==> config.mk <==
export PLATFORM = asap7
export DESIGN_NAME = spi_packet_engine
export DESIGN_NICKNAME = d
export VERILOG_FILES = /design/src/rtl/spi_pkt_pkg.sv /design/src/rtl/crc16_word.sv /design/src/rtl/spi_packet_engine.sv
export SDC_FILE = /design/constraint.sdc
export NUM_CORES = 1
export LEC_CHECK = 0
export ABC_AREA = 1
export CAP_MARGIN = 20
export CELL_PAD_IN_SITES_DETAIL_PLACEMENT = 1
export CELL_PAD_IN_SITES_GLOBAL_PLACEMENT = 1
export CORE_UTILIZATION = 46
export CORNER = TC
export DETAILED_ROUTE_END_ITERATION = 7
export DONT_BUFFER_PORTS = 1
export PLACE_DENSITY_LB_ADDON = 0.3
export SYNTH_ARGS = -nofsm -noshare
export SYNTH_HDL_FRONTEND = slang
export SYNTH_SLANG_ARGS = --single-unit
==> constraint.sdc <==
# times in ps, capacitances in fF
create_clock -name clk -period 562 [get_ports clk]
set_input_delay 112.4 -clock clk [delete_from_list [all_inputs] [get_ports clk]]
set_output_delay 112.4 -clock clk [all_outputs]
set_load 0.5 [all_outputs]
==> src/rtl/spi_pkt_pkg.sv <==
// Shared types, constants and the byte-wise CRC-16/CCITT step for the SPI packet engine.
package spi_pkt_pkg;

  typedef enum logic [3:0] {
    StIdle,
    StRxLen,
    StRxPay,
    StRxCrcH,
    StRxCrcL,
    StCheck,
    StDeliver,
    StTxStatus,
    StTxData,
    StTxCrc
  } state_t;

  typedef enum logic [1:0] {
    ERR_NONE    = 2'd0,
    ERR_CRC     = 2'd1,
    ERR_LEN     = 2'd2,
    ERR_TIMEOUT = 2'd3
  } err_code_t;

  localparam logic [15:0] CRC16_POLY = 16'h1021;

  // Non-reflected, MSB-first byte update.
  function automatic logic [15:0] crc16_update_byte(input logic [15:0] crc,
                                                    input logic [7:0]  data_byte);
    logic [15:0] c;
    c = crc ^ {data_byte, 8'h00};
    for (int i = 0; i < 8; i++) begin
      c = c[15] ? ((c << 1) ^ CRC16_POLY) : (c << 1);
    end
    return c;
  endfunction

endpackage

==> src/rtl/crc16_word.sv <==
// Combinational CRC-16 update over the low nbytes bytes of a word, most significant byte first.
module crc16_word import spi_pkt_pkg::*; #(
  parameter int unsigned DATA_WIDTH = 32,
  localparam int unsigned NBYTES    = DATA_WIDTH / 8,
  localparam int unsigned CNT_W     = $clog2(NBYTES + 1)
) (
  input  logic [15:0]           crc_in,
  input  logic [DATA_WIDTH-1:0] data,
  input  logic [CNT_W-1:0]      nbytes,
  output logic [15:0]           crc_out
);

  always_comb begin
    crc_out = crc_in;
    for (int i = NBYTES - 1; i >= 0; i--) begin
      if (CNT_W'(i) < nbytes) begin
        crc_out = crc16_update_byte(crc_out, data[8*i +: 8]);
      end
    end
  end

endmodule

==> src/rtl/spi_packet_engine.sv <==
// SPI packet protocol handler: CRC-checked store-and-forward RX to the EKF and framed, CRC'd
// response TX back to the PHY.
module spi_packet_engine import spi_pkt_pkg::*; #(
  parameter int unsigned DATA_WIDTH     = 32,
  parameter int unsigned MAX_PAYLOAD    = 16,
  parameter int unsigned TIMEOUT_CYCLES = 1024,
  parameter logic [15:0] CRC_INIT       = 16'hFFFF
) (
  input  logic                  clk,
  input  logic                  rst_n,
  input  logic [DATA_WIDTH-1:0] spi_rx_data,
  input  logic                  spi_rx_valid,
  output logic [DATA_WIDTH-1:0] spi_tx_data,
  output logic                  spi_tx_valid,
  input  logic                  spi_tx_ready,
  output logic [7:0]            cmd,
  output logic [7:0]            payload_length,
  output logic [DATA_WIDTH-1:0] payload_data,
  output logic                  payload_valid,
  input  logic                  payload_ready,
  input  logic [DATA_WIDTH-1:0] response_data,
  input  logic                  response_valid,
  input  logic                  response_last,
  output logic                  response_ready,
  output logic                  pkt_error,
  output logic [1:0]            err_code,
  output logic [15:0]           crc_err_cnt
);

  localparam int unsigned NBYTES = DATA_WIDTH / 8;
  localparam int unsigned CNT_W  = $clog2(NBYTES + 1);
  localparam int unsigned PTR_W  = $clog2(MAX_PAYLOAD + 1);
  localparam int unsigned IDX_W  = (MAX_PAYLOAD > 1) ? $clog2(MAX_PAYLOAD) : 1;
  localparam int unsigned TO_W   = $clog2(TIMEOUT_CYCLES + 1);
  localparam logic [CNT_W-1:0] ONE_BYTE  = CNT_W'(1);
  localparam logic [CNT_W-1:0] ALL_BYTES = CNT_W'(NBYTES);

  state_t           state_q, state_d;
  logic [7:0]       cmd_q, cmd_d, len_q, len_d, word_cnt_q, word_cnt_d;
  logic             len_err_q, len_err_d;
  logic [PTR_W-1:0] wr_ptr_q, wr_ptr_d, rd_ptr_q, rd_ptr_d;
  logic [15:0]      rx_crc_q, rx_crc_d, rcv_crc_q, rcv_crc_d, tx_crc_q, tx_crc_d;
  logic [15:0]      err_cnt_q, err_cnt_d, err_cnt_inc;
  err_code_t        err_q, err_d;
  logic             pkt_error_q, pkt_error_d;
  logic [TO_W-1:0]  idle_q, idle_d;

  logic [DATA_WIDTH-1:0] mem [MAX_PAYLOAD];
  logic                  mem_we;

  logic [15:0]      rx_crc_seed, rx_crc_next, tx_crc_seed, tx_crc_next;
  logic [CNT_W-1:0] rx_nbytes, tx_nbytes;
  logic             rx_active, tx_fire, pay_fire, timed_out;

  // CMD and LENGTH contribute one byte each; payload words contribute all bytes.
  assign rx_crc_seed = (state_q == StIdle) ? CRC_INIT : rx_crc_q;
  assign rx_nbytes   = (state_q == StIdle || state_q == StRxLen) ? ONE_BYTE : ALL_BYTES;

  crc16_word #(.DATA_WIDTH(DATA_WIDTH)) u_rx_crc (
    .crc_in  (rx_crc_seed),
    .data    (spi_rx_data),
    .nbytes  (rx_nbytes),
    .crc_out (rx_crc_next)
  );

  // The status word re-seeds the TX CRC and contributes its low (cmd) byte only.
  assign tx_crc_seed = (state_q == StTxStatus) ? CRC_INIT : tx_crc_q;
  assign tx_nbytes   = (state_q == StTxStatus) ? ONE_BYTE : ALL_BYTES;

  crc16_word #(.DATA_WIDTH(DATA_WIDTH)) u_tx_crc (
    .crc_in  (tx_crc_seed),
    .data    (spi_tx_data),
    .nbytes  (tx_nbytes),
    .crc_out (tx_crc_next)
  );

  assign rx_active = (state_q == StRxLen) || (state_q == StRxPay) ||
                     (state_q == StRxCrcH) || (state_q == StRxCrcL);
  assign timed_out = rx_active && !spi_rx_valid && (idle_q == TO_W'(TIMEOUT_CYCLES - 1));
  assign err_cnt_inc = (err_cnt_q == 16'hFFFF) ? err_cnt_q : err_cnt_q + 16'd1;

  assign cmd            = cmd_q;
  assign payload_length = len_q;
  assign pkt_error      = pkt_error_q;
  assign err_code       = err_q;
  assign crc_err_cnt    = err_cnt_q;
  assign payload_valid  = (state_q == StDeliver) && (8'(rd_ptr_q) < len_q);
  assign payload_data   = payload_valid ? mem[rd_ptr_q[IDX_W-1:0]] : '0;
  assign pay_fire       = payload_valid && payload_ready;
  assign tx_fire        = spi_tx_valid && spi_tx_ready;

  always_comb begin
    spi_tx_data    = '0;
    spi_tx_valid   = 1'b0;
    response_ready = 1'b0;
    case (state_q)
      StTxStatus: begin
        spi_tx_data  = DATA_WIDTH'({6'b0, err_q, cmd_q});
        spi_tx_valid = 1'b1;
      end
      StTxData: begin
        spi_tx_data    = response_data;
        spi_tx_valid   = response_valid;
        response_ready = spi_tx_ready;
      end
      StTxCrc: begin
        spi_tx_data  = DATA_WIDTH'(tx_crc_q);
        spi_tx_valid = 1'b1;
      end
      default: ;
    endcase
  end

  always_comb begin
    state_d     = state_q;
    cmd_d       = cmd_q;
    len_d       = len_q;
    word_cnt_d  = word_cnt_q;
    len_err_d   = len_err_q;
    wr_ptr_d    = wr_ptr_q;
    rd_ptr_d    = rd_ptr_q;
    rx_crc_d    = rx_crc_q;
    rcv_crc_d   = rcv_crc_q;
    tx_crc_d    = tx_crc_q;
    err_d       = err_q;
    err_cnt_d   = err_cnt_q;
    pkt_error_d = 1'b0;
    mem_we      = 1'b0;
    idle_d      = '0;
    if (rx_active) idle_d = spi_rx_valid ? '0 : idle_q + TO_W'(1);

    case (state_q)
      StIdle: begin
        if (spi_rx_valid) begin
          cmd_d      = spi_rx_data[7:0];
          rx_crc_d   = rx_crc_next;
          len_err_d  = 1'b0;
          word_cnt_d = '0;
          wr_ptr_d   = '0;
          rd_ptr_d   = '0;
          state_d    = StRxLen;
        end
      end
      StRxLen: begin
        if (spi_rx_valid) begin
          len_d    = spi_rx_data[7:0];
          rx_crc_d = rx_crc_next;
          if (32'(spi_rx_data[7:0]) > MAX_PAYLOAD) begin
            len_err_d = 1'b1;
            state_d   = StRxPay;
          end else if (spi_rx_data[7:0] == 8'd0) begin
            state_d = StRxCrcH;
          end else begin
            state_d = StRxPay;
          end
        end
      end
      StRxPay: begin
        if (spi_rx_valid) begin
          rx_crc_d   = rx_crc_next;
          word_cnt_d = word_cnt_q + 8'd1;
          if (!len_err_q) begin
            mem_we   = 1'b1;
            wr_ptr_d = wr_ptr_q + PTR_W'(1);
          end
          if (word_cnt_q == len_q - 8'd1) state_d = StRxCrcH;
        end
      end
      StRxCrcH: begin
        if (spi_rx_valid) begin
          rcv_crc_d[15:8] = spi_rx_data[7:0];
          state_d         = StRxCrcL;
        end
      end
      StRxCrcL: begin
        if (spi_rx_valid) begin
          rcv_crc_d[7:0] = spi_rx_data[7:0];
          state_d        = StCheck;
        end
      end
      StCheck: begin
        if (len_err_q)                  err_d = ERR_LEN;
        else if (rx_crc_q != rcv_crc_q) err_d = ERR_CRC;
        else                            err_d = ERR_NONE;
        if (err_d != ERR_NONE) begin
          pkt_error_d = 1'b1;
          err_cnt_d   = err_cnt_inc;
          wr_ptr_d    = '0;
          rd_ptr_d    = '0;
          state_d     = StTxStatus;
        end else begin
          state_d = StDeliver;
        end
      end
      StDeliver: begin
        if (len_q == 8'd0) begin
          state_d = StTxStatus;
        end else if (pay_fire) begin
          rd_ptr_d = rd_ptr_q + PTR_W'(1);
          if (8'(rd_ptr_q) == len_q - 8'd1) state_d = StTxStatus;
        end
      end
      StTxStatus: begin
        if (tx_fire) begin
          tx_crc_d = tx_crc_next;
          state_d  = (err_q != ERR_NONE) ? StTxCrc : StTxData;
        end
      end
      StTxData: begin
        if (tx_fire) begin
          tx_crc_d = tx_crc_next;
          if (response_last) state_d = StTxCrc;
        end
      end
      StTxCrc: begin
        if (tx_fire) state_d = StIdle;
      end
      default: state_d = StIdle;
    endcase

    if (timed_out) begin
      err_d       = ERR_TIMEOUT;
      pkt_error_d = 1'b1;
      err_cnt_d   = err_cnt_inc;
      wr_ptr_d    = '0;
      rd_ptr_d    = '0;
      idle_d      = '0;
      state_d     = StTxStatus;
    end
  end

  always_ff @(posedge clk or negedge rst_n) begin
    if (!rst_n) begin
      state_q     <= StIdle;
      cmd_q       <= '0;
      len_q       <= '0;
      word_cnt_q  <= '0;
      len_err_q   <= 1'b0;
      wr_ptr_q    <= '0;
      rd_ptr_q    <= '0;
      rx_crc_q    <= CRC_INIT;
      rcv_crc_q   <= '0;
      tx_crc_q    <= CRC_INIT;
      err_q       <= ERR_NONE;
      err_cnt_q   <= '0;
      pkt_error_q <= 1'b0;
      idle_q      <= '0;
    end else begin
      state_q     <= state_d;
      cmd_q       <= cmd_d;
      len_q       <= len_d;
      word_cnt_q  <= word_cnt_d;
      len_err_q   <= len_err_d;
      wr_ptr_q    <= wr_ptr_d;
      rd_ptr_q    <= rd_ptr_d;
      rx_crc_q    <= rx_crc_d;
      rcv_crc_q   <= rcv_crc_d;
      tx_crc_q    <= tx_crc_d;
      err_q       <= err_d;
      err_cnt_q   <= err_cnt_d;
      pkt_error_q <= pkt_error_d;
      idle_q      <= idle_d;
    end
  end

  // Payload storage needs no reset: reads are gated by the per-packet pointers.
  always_ff @(posedge clk) begin
    if (mem_we) mem[wr_ptr_q[IDX_W-1:0]] <= spi_rx_data;
  end

endmodule

==> results list, run 1 <==
- Status: finished, violations left
- The checks that failed: setup timing.
- Critical Path Sink Type: flip-flop
* Hold/Removal Path Class: input pin to flip-flop
- The via count of the first global-routing pass was 31,800.
- Across all setup checks in the final design, the least slack found is -47.7 ps.
* Area overhead of the layout relative to synthesis: 8.39%
* Reg-to-Reg End: rx_crc_q[9]
* Hold path cells: 1
- Height of the die: 34.5 um
* Reg-to-reg startpoint: state_q[2]
* Number of I/O pins: 173
- For the worst-skew pair, the clock arrives at the later sink with an insertion delay of 100 ps.
- Global-route wire length before repair: 18,500 um
- Clock-pin slew was measured on the worst setup and hold paths at 17 ps.
* Top library cells by usage in the layout, fill and taps aside: AO21x1 (901), NOR2x1 (632), DFFHQNx1 (512), BUFx3 (249), INVx1 (183)
- The initial utilization of the core area, before any placement, comes to 46.2%.
- The cell that appears most often on the critical path is XOR2x2.
- Setup repair after global routing could not meet its margin everywhere.
* Largest net degree at the start of global routing: 101
* Number of cells on the worst reg-to-reg path: 21
- The worst hold path begins at spi_rx_valid.
* Width of the chip: 34.5 um
- WS Path Type: flip-flop to flip-flop
- Maxcap violations: 0
- Clock tree synthesis found a total of 628 sinks.
- Across the routed clock network, the largest skew measured is 9.81 ps.
* Period utilization: 108%
- Count of endpoints failing hold in the final timing report: 0
* Area of the die: 1190 um2
- The number of different library cells used by synthesis comes to 42.
- Arrival time worst endpoint: 687 ps
- Drt initial violations: 798
- DR WL/cell: 2.95 um
* Final routed DRC violation total: 0
* DP HPWL: 7860 um
* Maximum fanout encountered on the critical timing path: 6
* Buffer type at the clock tree root: BUFx8
* Cell type contributing the most total cell area after synthesis: DFFHQNx1
* Share of final-layout standard cells stronger than drive strength 1: 22.2%
* Cell area after technology mapping: 487 um2
- Synthesis produced 3,778 cells.
* Max-slew headroom at the worst pin: 14.8%
* Buffer levels on the longest clock path: 3
- Traced cell by cell, the critical path runs through NAND2x1, BUFx6f, BUFx6f, OAI21x1, XNOR2x2, XOR2x2, OR2x2, AOI21x1, XOR2x2, XNOR2x2, INVx2, NAND2x1, AOI21x1, XOR2x2, XOR2x2, NOR2x1, OAI21x1, NOR2x1, NOR2x1, XOR2x1, AO21x2.
- At the placement stage, the worst setup path has a slack of -52.1 ps.
* Yosys top cell area share: 30.7%
- Using the TritonRoute via totals, the vias-per-cell ratio works out to 8.11.
- In this run the cell area measured after placement is 502 um2.
- At the end of routability-driven placement, the weighted congestion stood at 0.578.
- Antenna-violating nets left: 0
- Worst path slowest cell: DFFASRHQNx1
* Area of the placeable core: 1050 um2
- In the synthesized netlist the dominant register cell turns out to be DFFHQNx1.
- # H-tree levels: 2
- For the worst setup path, the data required time is 640 ps.
- Across all register-to-register paths, the minimum setup slack is -48 ps.
- Gr ovfl total: 0
- The floorplan has 120 rows.
- Sequential element share of the synthesized area: 39.7%
* Sum of routed wire length over all layers: 12,500 um
* Commonest non-fill, non-tap cell in the layout: AO21x1
- Flip-flop and latch count after synthesis: 628
* Worst Hold End: payload_length[6]
* Slew at the pin with the worst max-slew slack: 273 ps
- Syn_area_per_cell: 0.129 um2
- For this run, the number of Yosys warnings is 1.
* Number of vias after detailed routing: 34,400
- Min cycle time layout: 610 ps
- Setup violations remaining at the end of the flow were counted as 30.
* Post-route cell area: 528 um2
- Overall fraction of global-route tracks in use: 12.3%
- Antenna Cells: 0
- Final count of pins violating max slew: 0
- STA classifies the critical path startpoint as a flip-flop.
* TritonCTS buffer count: 37
- Number of nets in the layout: 3,985
- Cell types occupying the most area after synthesis: DFFHQNx1 (31%), AO21x1 (16%), NOR2x1 (12%), DFFASRHQNx1 (9.0%), BUFx2 (4.8%)
* Iteration count of the initial detailed-routing pass: 4
- Clock tree from TritonCTS: built
- Static timing analysis puts the maximum clock frequency at 1640 MHz.
* Largest stage delay on the critical path: 65 ps
* Number of port buffers: 0
- Proportion of synthesized flip-flops having asynchronous set or reset: 18.5%
-- sequential cells by signal, summed over array words and instances, names as in the netlist --
name	cells
mem	512
crc_err_cnt	16
rcv_crc_q	16
rx_crc_q	16
tx_crc_q	16
idle_q	11
cmd	8
payload_length	8
word_cnt_q	8
rd_ptr_q	5
state_q	4
wr_ptr_q	4
err_code	2
len_err_q	1
pkt_error	1
-- layout make-up --
type,instances,area [um2]
sequential,628,193
clock inverter,13,2.32
timing repair inverter,1,0.0875
fill,6824,525
tap,301,8.78
multi-input combinational,2616,262
timing repair buffer,307,30.8
inverter,207,9.64
clock buffer,55,15.9
tie,116,5.07
-- through the flow --
| stage | TNS [ps] | hold slack (ps) | util [%] | std cells |
|---|---|---|---|---|
| 2_1_floorplan | -693 | 55.0 | - | 3893 |
| 3_3_place_gp | -935 | 60.1 | 47.6 | 4123 |
| 3_5_place_dp | -1255 | 60.8 | 47.6 | 4123 |
| 4_1_cts | -995 | 3.17 | 49.8 | 4223 |
| 5_1_grt | -1559 | 2.04 | 50.1 | 4244 |
| 6_report | -1082 | 11.3 | 50.1 | 4244 |
-- timing repair --
action,in CTS,in global routing
setup endpoints to repair,64,56
cloned,2,0
setup buffers,29,21
hold buffers,2,0
pin swaps,77,67
endpoints found under the hold margin,96,0
-- critical path: cells and delay by family, from the launching register on --
kind,cells,cell delay (ps)
simple gates,6,112
xor+xnor,7,261
flops,1,65
compound gates,5,87
buf+inv,3,57
-- worst max-delay path by stage --
stage / depth (start not counted) / endpoint / slack (ps) / startpoint
final: 21 / rx_crc_q[9] / -48 / state_q[2]
after global routing: 22 / rx_crc_q[5] / -64 / state_q[2]
after CTS: 24 / rx_crc_q[5] / -47 / state_q[2]
after detailed placement: 24 / tx_crc_q[6] / -52 / state_q[3]
after global placement: 24 / tx_crc_q[13] / -39 / state_q[3]
after floorplan: 24 / tx_crc_q[13] / -44 / state_q[1]
-- logic make-up after synthesis --
group           Yosys count  share of synthesized area (%)
compound gates         1416                           28.6
simple gates           1022                           19.0
flops                   628                           39.7
buf+inv                 534                           6.86
xor+xnor                176                           5.84
fa+ha+maj                 1                         0.0269
other cells               1                        0.00898
-- synth_stat cells, types with 77 or more instances --
| library cell | n |
|---|---|
| OAI21x1 | 86 |
| OR3x1 | 77 |
| OA21x2 | 146 |
| AND3x1 | 97 |
| DFFHQNx1 | 512 |
| NOR2x1 | 642 |
| XOR2x2 | 132 |
| AOI21x1 | 129 |
| NAND2x1 | 99 |
| INVx1 | 198 |
| DFFASRHQNx1 | 116 |
| AO21x1 | 902 |
| BUFx2 | 318 |
-- layer usage --
layer | part of all wire [%] | global-route usage (%) | vias to the layer above | wire, um
M1 | - | - | 12900 | -
M4 | 9.6 | 2.89 | 211 | 1200
M5 | 2.6 | 2.08 | 2 | 327
M7 | 0 | 0 | - | 0
M6 | 0 | 0 | 0 | 0
M2 | 38 | 28.4 | 19700 | 4720
M3 | 50 | 26.4 | 1650 | 6290
Power of run 1 is not shown: default switching activity piles up to over one toggle a cycle in this logic, so the estimate is an artifact.
==> inputs of run 2 (changes only) <==
--- a/config.mk
+++ b/config.mk
@@ -9,7 +9,7 @@
 export CAP_MARGIN = 20
 export CELL_PAD_IN_SITES_DETAIL_PLACEMENT = 1
 export CELL_PAD_IN_SITES_GLOBAL_PLACEMENT = 1
-export CORE_UTILIZATION = 46
+export CORE_UTILIZATION = 55
 export CORNER = TC
 export DETAILED_ROUTE_END_ITERATION = 7
 export DONT_BUFFER_PORTS = 1
==> constraint.sdc (replaced) <==
# times in ps, capacitances in fF
create_clock -name clk -period 755 [get_ports clk]
set_input_delay 151 -clock clk [delete_from_list [all_inputs] [get_ports clk]]
set_output_delay 151 -clock clk [all_outputs]
set_load 0.5 [all_outputs]
==> run 2 against run 1 <==
Compared with the run above: critical path depth fell by 13; critical endpoint is now payload_data[23]; routed wire length fell by 1.6%; register-to-register slack improved by 87 ps; the run ends with slew limit unresolved; die area decreased by 15%; final area fell by 5.7%; clock-buffer cell count fell by 3.
==> results list, run 2 (synthesized netlist as in run 1, its figures left out) <==
- Antenna Cells: 0 (unchanged)
* R2R Setup Slk: 40 ps (+87 ps)
- Setup repair after global routing left no endpoint under its margin.
- The post-route non-filler standard cell count came to 3,960 (-6.7%).
- Area of the die: 1010 um2 (-15%)
- The starting utilization of the core area was 55.7% (+9.5 points).
- The via count of the first global-routing pass was 32,300 (+1.5%).
- Max-slew headroom at the worst pin: -2.71% (-17 points)
- Net switching is 43.0% of the power.
- Violated checks: slew limit
- Number of cell rows: 109 (-9.2%)
* Buffer type at the clock tree root: BUFx8
* Post-CTS setup repair buffer count: 0 (-100%)
* Gr ovfl total: 0 (unchanged)
- The worst-case IR drop observed on VDD is 0.00938 V.
- The quantity of hold-fixing buffers added after cts is 0 (-2).
- The count of final hold-check violations is 0 (unchanged).
- Fmax: 1380 MHz
- The number of flip-flops in the largest register was 512 (unchanged).
* Clock tree from TritonCTS: built
- The setup path with the least slack is of type flip-flop to output port.
* Sum of routed wire length over all layers: 12,300 um (-1.6%)
- The final setup violation count came to 0 (-100%).
- Switching power: 2.68 mW
- Height of the die: 31.8 um (-8.1%)
* P_int: 3.55 mW
- The tightest min-delay check is of the input pin to async pin type.
* Period utilization: 95.7%
* Worst clock skew: 9.77 ps (-0.0406 ps)
- The final antenna-violating net count was 0 (unchanged).
- TritonCTS buffer count: 36 (-2.7%)
* Width of the chip: 31.8 um (-8.1%)
* Min cycle time layout: 723 ps
* Via density: 8.62 (+6.2%)
* Global-route wire length before repair: 18,400 um (-0.57%)
- The fraction of layout instances using a drive strength above 1 is 15.9% (-6.2 points).
- Data required time at the worst endpoint: 604 ps (-36 ps)
- The detailed-routing iteration count for the pre-antenna-repair pass is 4 (unchanged).
- The data arrival time of the worst path came to 572 ps (-116 ps).
- Leaving out fill and tap cells, the most frequent cells in the layout are AO21x1 (902), NOR2x1 (642), DFFHQNx1 (512), INVx1 (192), OA21x2 (146).
- The average routed wire per standard cell was 3.12 um (+5.5%).
- Number of port buffers: 0 (unchanged)
- Buffer levels on the longest clock path: 3 (unchanged)
* Reg-to-reg startpoint: state_q[0]
* Insertion delay of the later-clocked pin in the worst-skew pair: 96 ps (-5 ps)
* Worst Setup Start Kind: flip-flop
- The depth of the worst register-to-register path came to 22 (+4.8%).
- Maximum fanout encountered on the critical timing path: 54 (+48)
* Count of fill cells added during filler insertion: 5,939 (-13%)
- The routability-driven placement congestion ratio was 0.599 (+3.6%).
* Status: finished, violations left
- The core area was 874 um2 (-17%).
- From synthesis to final layout, the design area changed by 2.25%.
* Fraction of power consumed by sequential logic: 24.1%
- The maximum number of pins on one net before global-route repair was 153 (+51%).
- Maxcap violations: 0 (unchanged)
* Post-route cell area: 498 um2 (-5.7%)
- Slew at the pin with the worst max-slew slack: 329 ps (+55.9 ps)
- The initial DRC count is 794 (-0.50%).
- Final routed DRC violation total: 0 (unchanged)
* Portion of total power attributed to the clock network: 12.0%
* Commonest non-fill, non-tap cell in the layout: AO21x1
- CTS sink cnt: 628 (unchanged)
- The maximum level of the CTS H-tree is 2 (unchanged).
- The clock transition at the register clock pins on the worst setup and hold paths after CTS is 17 ps (about the same).
- Resized Gates After CTS: 0
- Overall fraction of global-route tracks in use: 14.4% (+2.1 points)
- For this design the ratio of total power to cell area is 12,500 nW/um2.
- Placed cell areas: 482 um2 (-4.0%)
- Total negative slack for setup checks: 0 ps (+1082 ps)
- The total via count after detailed routing is 34,100 (-0.90%).
* Leakage: 441 nW
- Number of nets in the layout: 3,731 (-6.4%)
- Reg-to-Reg End: rx_crc_q[15]
- Number of I/O pins: 173 (unchanged)
- Critical Path Sink Type: output port
* Final count of pins violating max slew: 19 (+19)
* Logic pwr share: 63.9%
- The detailed placer's ending HPWL came to 7930 um (+0.91%).
- Number of cells in the design after placement: 3,893 (-5.6%)
-- run 2: worst max-delay path: stages, from the launching register on --
cell and delay (ps):
DFFASRHQNx1 125, BUFx6f 63, NOR2x1 32, INVx2 61, BUFx6f 55, OA21x2 33
OA21x2 22, AO221x1 35, AOI21x1 20
-- run 2: final cells by class --
class,count,area [um2],area share [%]
Clock inverter,13,1.39,0.278
Tap cell,273,7.96,1.60
Multi-Input combinational cell,2615,260,52.3
Inverter,207,9.40,1.89
Clock buffer,52,13.8,2.77
Timing Repair Buffer,56,6.77,1.36
Tie cell,116,5.07,1.02
Sequential cell,628,193,38.8
-- run 2: through the flow --
stage | power, mW | setup slack, ps | utilization, % | hold slack (ps)
after floorplan | 5.09 | 102 | - | 55.0
after global placement | 5.38 | 70.1 | 55.1 | 57.9
after detailed placement | 5.47 | 47.2 | 55.1 | 57.9
after CTS | 6.21 | 33.3 | 56.9 | 33.5
after global routing | 6.43 | 9.42 | 57.0 | 19.9
final | 6.23 | 32.5 | 57.0 | 26.7
-- run 2: routing by layer --
| metal | up-vias | GRT usage (%) | wire length, um |
|---|---|---|---|
| M1 | 12300 | - | - |
| M2 | 19300 | 32.7 | 4320 |
| M3 | 2172 | 31.2 | 6230 |
| M4 | 290 | 3.73 | 1470 |
| M5 | 2 | 2.09 | 316 |
| M6 | 0 | 0 | 6 |
| M7 | - | 0 | 0 |
-- run 2: worst max-delay path by stage --
stage                       endpoint  depth (start not counted)            start
floorplan               rx_crc_q[15]                         21  spi_rx_data[27]
global placement        rx_crc_q[15]                         22       state_q[0]
detailed placement      rx_crc_q[15]                         22       state_q[0]
CTS                 payload_data[29]                          9      rd_ptr_q[1]
global route            rx_crc_q[15]                         22       state_q[0]
finish              payload_data[23]                          8      rd_ptr_q[1]
-- run 2: power groups by stage --
stage          Clock (mW)  Combinational, mW  Sequential (mW)
6_report            0.748               3.98             1.50
5_1_grt             0.778               4.14             1.51
4_1_cts             0.751               3.95             1.50
3_5_place_dp            0               3.94             1.53
3_3_place_gp            0               3.85             1.53
2_1_floorplan           0               3.59             1.49
Note: power is estimated with default switching activity, not from simulation.
==> inputs of run 3 (changes only) <==
--- a/config.mk
+++ b/config.mk
@@ -9,7 +9,7 @@
 export CAP_MARGIN = 20
 export CELL_PAD_IN_SITES_DETAIL_PLACEMENT = 1
 export CELL_PAD_IN_SITES_GLOBAL_PLACEMENT = 1
-export CORE_UTILIZATION = 55
+export CORE_UTILIZATION = 30
 export CORNER = TC
 export DETAILED_ROUTE_END_ITERATION = 7
 export DONT_BUFFER_PORTS = 1
==> run 3 against run 2 <==
Compared with the run above: the flow now finishes without violations; routed wire length is 6.3% higher; clock skew is 0.58 ps higher; sequential cell count stayed put; combinational power is 1% lower; hold slack worse by 5.5 ps; final area is 0.84% higher; non-clock buffer count is 3 lower; critical path type is now flip-flop to flip-flop.
==> results list, run 3 (synthesized netlist as in run 1, its figures left out) <==
- The run finished with clean final reports.
- Hold/Removal Path Class: input pin to async pin
- The count of buffers from port buffering is 0 (unchanged).
- The number of flip-flops in the largest register is 512 (unchanged).
- Gr ovfl total: 0 (unchanged)
* Maximum fanout encountered on the critical timing path: 28 (-48%)
* Number of I/O pins: 173 (unchanged)
- Buffer type at the clock tree root: BUFx8
- P_int: 3.58 mW (+0.83%)
- The final design area excluding fillers was 502 um2 (+0.84%).
- Number of cells in the design after placement: 3,989 (+2.5%)
- The worst clock skew was 10.4 ps (+0.584 ps).
- The total power density per cell area came to 12,400 nW/um2 (-0.96%).
- Buffering stage count on the worst path with inverters included: 3 (unchanged)
- DP HPWL: 7970 um (+0.52%)
* Critical Path Sink Type: flip-flop
- Worst path slowest cell: DFFASRHQNx1
* Area overhead of the layout relative to synthesis: 3.10%
- The share of the clock period used by the worst path is 93.8% (-1.9 points).
- Highest signal layer in the routed design: M5
- Overall fraction of global-route tracks in use: 8.49% (-5.9 points)
* Count of fill cells added during filler insertion: 8,512 (+43%)
- Maxcap violations: 0 (unchanged)
* Resized Gates After CTS: 0 (unchanged)
* Worst IR drop on VDD: 0.00661 V (-30%)
* Worst hold slack: 21.2 ps (-5.47 ps)
* Largest net degree at the start of global routing: 153 (unchanged)
- The data arrival time of the worst path was 787 ps (+216 ps).
- Final routed DRC violation total: 0 (unchanged)
- Startpoint of the most critical setup path: state_q[0]
- The post-route minimum period was 708 ps (-14.4 ps).
- Number of nets in the layout: 3,730 (-0.027%)
* Total negative slack for setup checks: 0 ps (unchanged)
* Logic pwr share: 63.2% (-0.7 points)
- The worst register-to-register path begins at state_q[0].
- Data required time at the worst endpoint: 834 ps (+230 ps)
- The critical path goes through NAND2x2, INVx6, NAND2x2, AND2x2, INVx2, NAND2x1, AOI21x1, NAND2x1, AOI21x1, OAI21x1, AOI21x1, OAI21x1, INVx1, OAI21x1, NAND3x1, AOI21x1, OAI21x1, NAND2x1, NOR2x1, OAI21x1, NOR2x1, AOI21x1.
- Antenna-violating nets left: 0 (unchanged)
- Placed cell areas: 485 um2 (+0.66%)
- Via count of the first global-routing pass: 30,000 (-7.1%)
* Post-route insts no fill: 4,060 (+2.5%)
- Area of the placeable core: 1610 um2 (+84%)
- The count of final hold-check violations came to 0 (unchanged).
- Slew at the pin with the worst max-slew slack: 233 ps (-96.1 ps)
* Portion of total power attributed to the clock network: 12.8% (+0.8 points)
- Post-CTS Hold Fix Bufs: 0 (unchanged)
- The maximum level of the CTS H-tree came to 2 (unchanged).
- The number of buffers on the longest clock path came to 3 (unchanged).
- Effective utilization at floorplan: 30.3% (-25 points)
- The number of core rows is 148 (+36%).
* Commonest non-fill, non-tap cell in the layout: AO21x1
- Worst Setup Start Kind: flip-flop
* Global-route wire length before repair: 18,900 um (+2.7%)
- Area of the die: 1790 um2 (+77%)
* Via density: 8.16 (-5.3%)
- CTS sink cnt: 628 (unchanged)
- The die outline height is 42.3 um (+33%).
- Insertion delay of the later-clocked pin in the worst-skew pair: 101 ps (+5 ps)
- TritonCTS built the clock tree.
- Setup repair after global routing left no endpoint under its margin.
- Largest stage delay on the critical path: 86 ps (-39 ps)
- WS Path Type: flip-flop to flip-flop
- Gp weighted congestion: 0.563 (-6.0%)
- Setup ws final: 46.9 ps (+14.4 ps)
- Iteration count of the initial detailed-routing pass: 4 (unchanged)
* Sum of routed wire segments on M2: 5500 um (+27%)
- Post-CTS setup repair buffer count: 0 (unchanged)
- The share of total power consumed by net switching is 42.5% (-0.55 points).
- Setup WS pre-CTS: 51.7 ps (+4.58 ps)
- Fmax: 1410 MHz (+2.0%)
- DR WL/cell: 3.23 um (+3.7%)
* CP delay by family, top: simple AND/OR/NAND/NOR gates
* Fraction of power consumed by sequential logic: 24.1% (about the same)
* Drt initial violations: 743 (-6.4%)
- DR WL M4: 1140 um (-23%)
- Antenna Cells: 0 (unchanged)
* Number of vias after detailed routing: 33,100 (-3.0%)
* Width of the chip: 42.3 um (+33%)
- The leakage dissipation was 442 nW (+0.30%).
- The clock transition at the register clock pins on the worst setup and hold paths after CTS is 17 ps (about the same).
* Final count of pins violating max slew: 0 (-19)
* Share of final-layout standard cells stronger than drive strength 1: 16.0% (+0.073 points)
- The final setup violation count was 0 (unchanged).
- The CTS buffer count came to 38 (+5.6%).
- The routed length on M3 was 6250 um (+0.39%).
- Sum of routed wire length over all layers: 13,100 um (+6.3%)
* Top library cells by usage in the layout, fill and taps aside: AO21x1 (902), NOR2x1 (642), DFFHQNx1 (512), INVx1 (191), OA21x2 (146)
- Max-slew headroom at the worst pin: 27.3% (+30 points)
- The net load switching power came to 2.64 mW (-1.4%).
-- run 3: cell count changes in the layout (fill, tap and decap cells not counted), sizes merged --
cell / change
BUF: +5
INV: -5
CKINVDC: +2
-- run 3: power groups by stage --
stage               Sequential (mW)  Clock [mW]  Combinational [mW]
floorplan                      1.49           0                3.59
global placement               1.53           0                3.91
detailed placement             1.53           0                3.93
CTS                            1.50       0.806                3.94
global route                   1.51       0.834                4.12
finish                         1.50       0.794                3.93
-- run 3: layout make-up --
type | count | area [um2] | area share, %
flip-flops and latches | 628 | 193 | 38.5
multi-input cells | 2615 | 260 | 51.8
tie cells | 116 | 5.07 | 1.01
inverters | 207 | 9.42 | 1.88
well taps | 371 | 10.8 | 2.15
repair buffers | 53 | 6.62 | 1.32
clock inverters | 10 | 1.68 | 0.334
clock buffers | 60 | 14.9 | 2.98
-- run 3: final timing paths --
kind,endpoint,slack (ps),cells past startpoint
worst min-delay path,tx_crc_q[3],21,0
worst max-delay path,rx_crc_q[8],47,22
worst max register to register,rx_crc_q[8],47,22
min in group clk,payload_length[6],51,1
max in group asynchronous,rx_crc_q[14],568,1
worst min register to register,tx_crc_q[0],65,1
-- run 3: metrics by stage --
stage | utilization [%] | total power, mW
after floorplan | - | 5.09
after global placement | 30.2 | 5.44
after detailed placement | 30.2 | 5.46
after CTS | 31.2 | 6.25
after global routing | 31.2 | 6.46
final | 31.2 | 6.22
-- run 3: routing by layer --
layer / vias up / global-route usage [%]
M5: 0 / 1.08
M2: 19300 / 20.0
M1: 12300 / -
M7: - / 0
M3: 1304 / 17.3
M4: 171 / 2.95
M6: 0 / 0
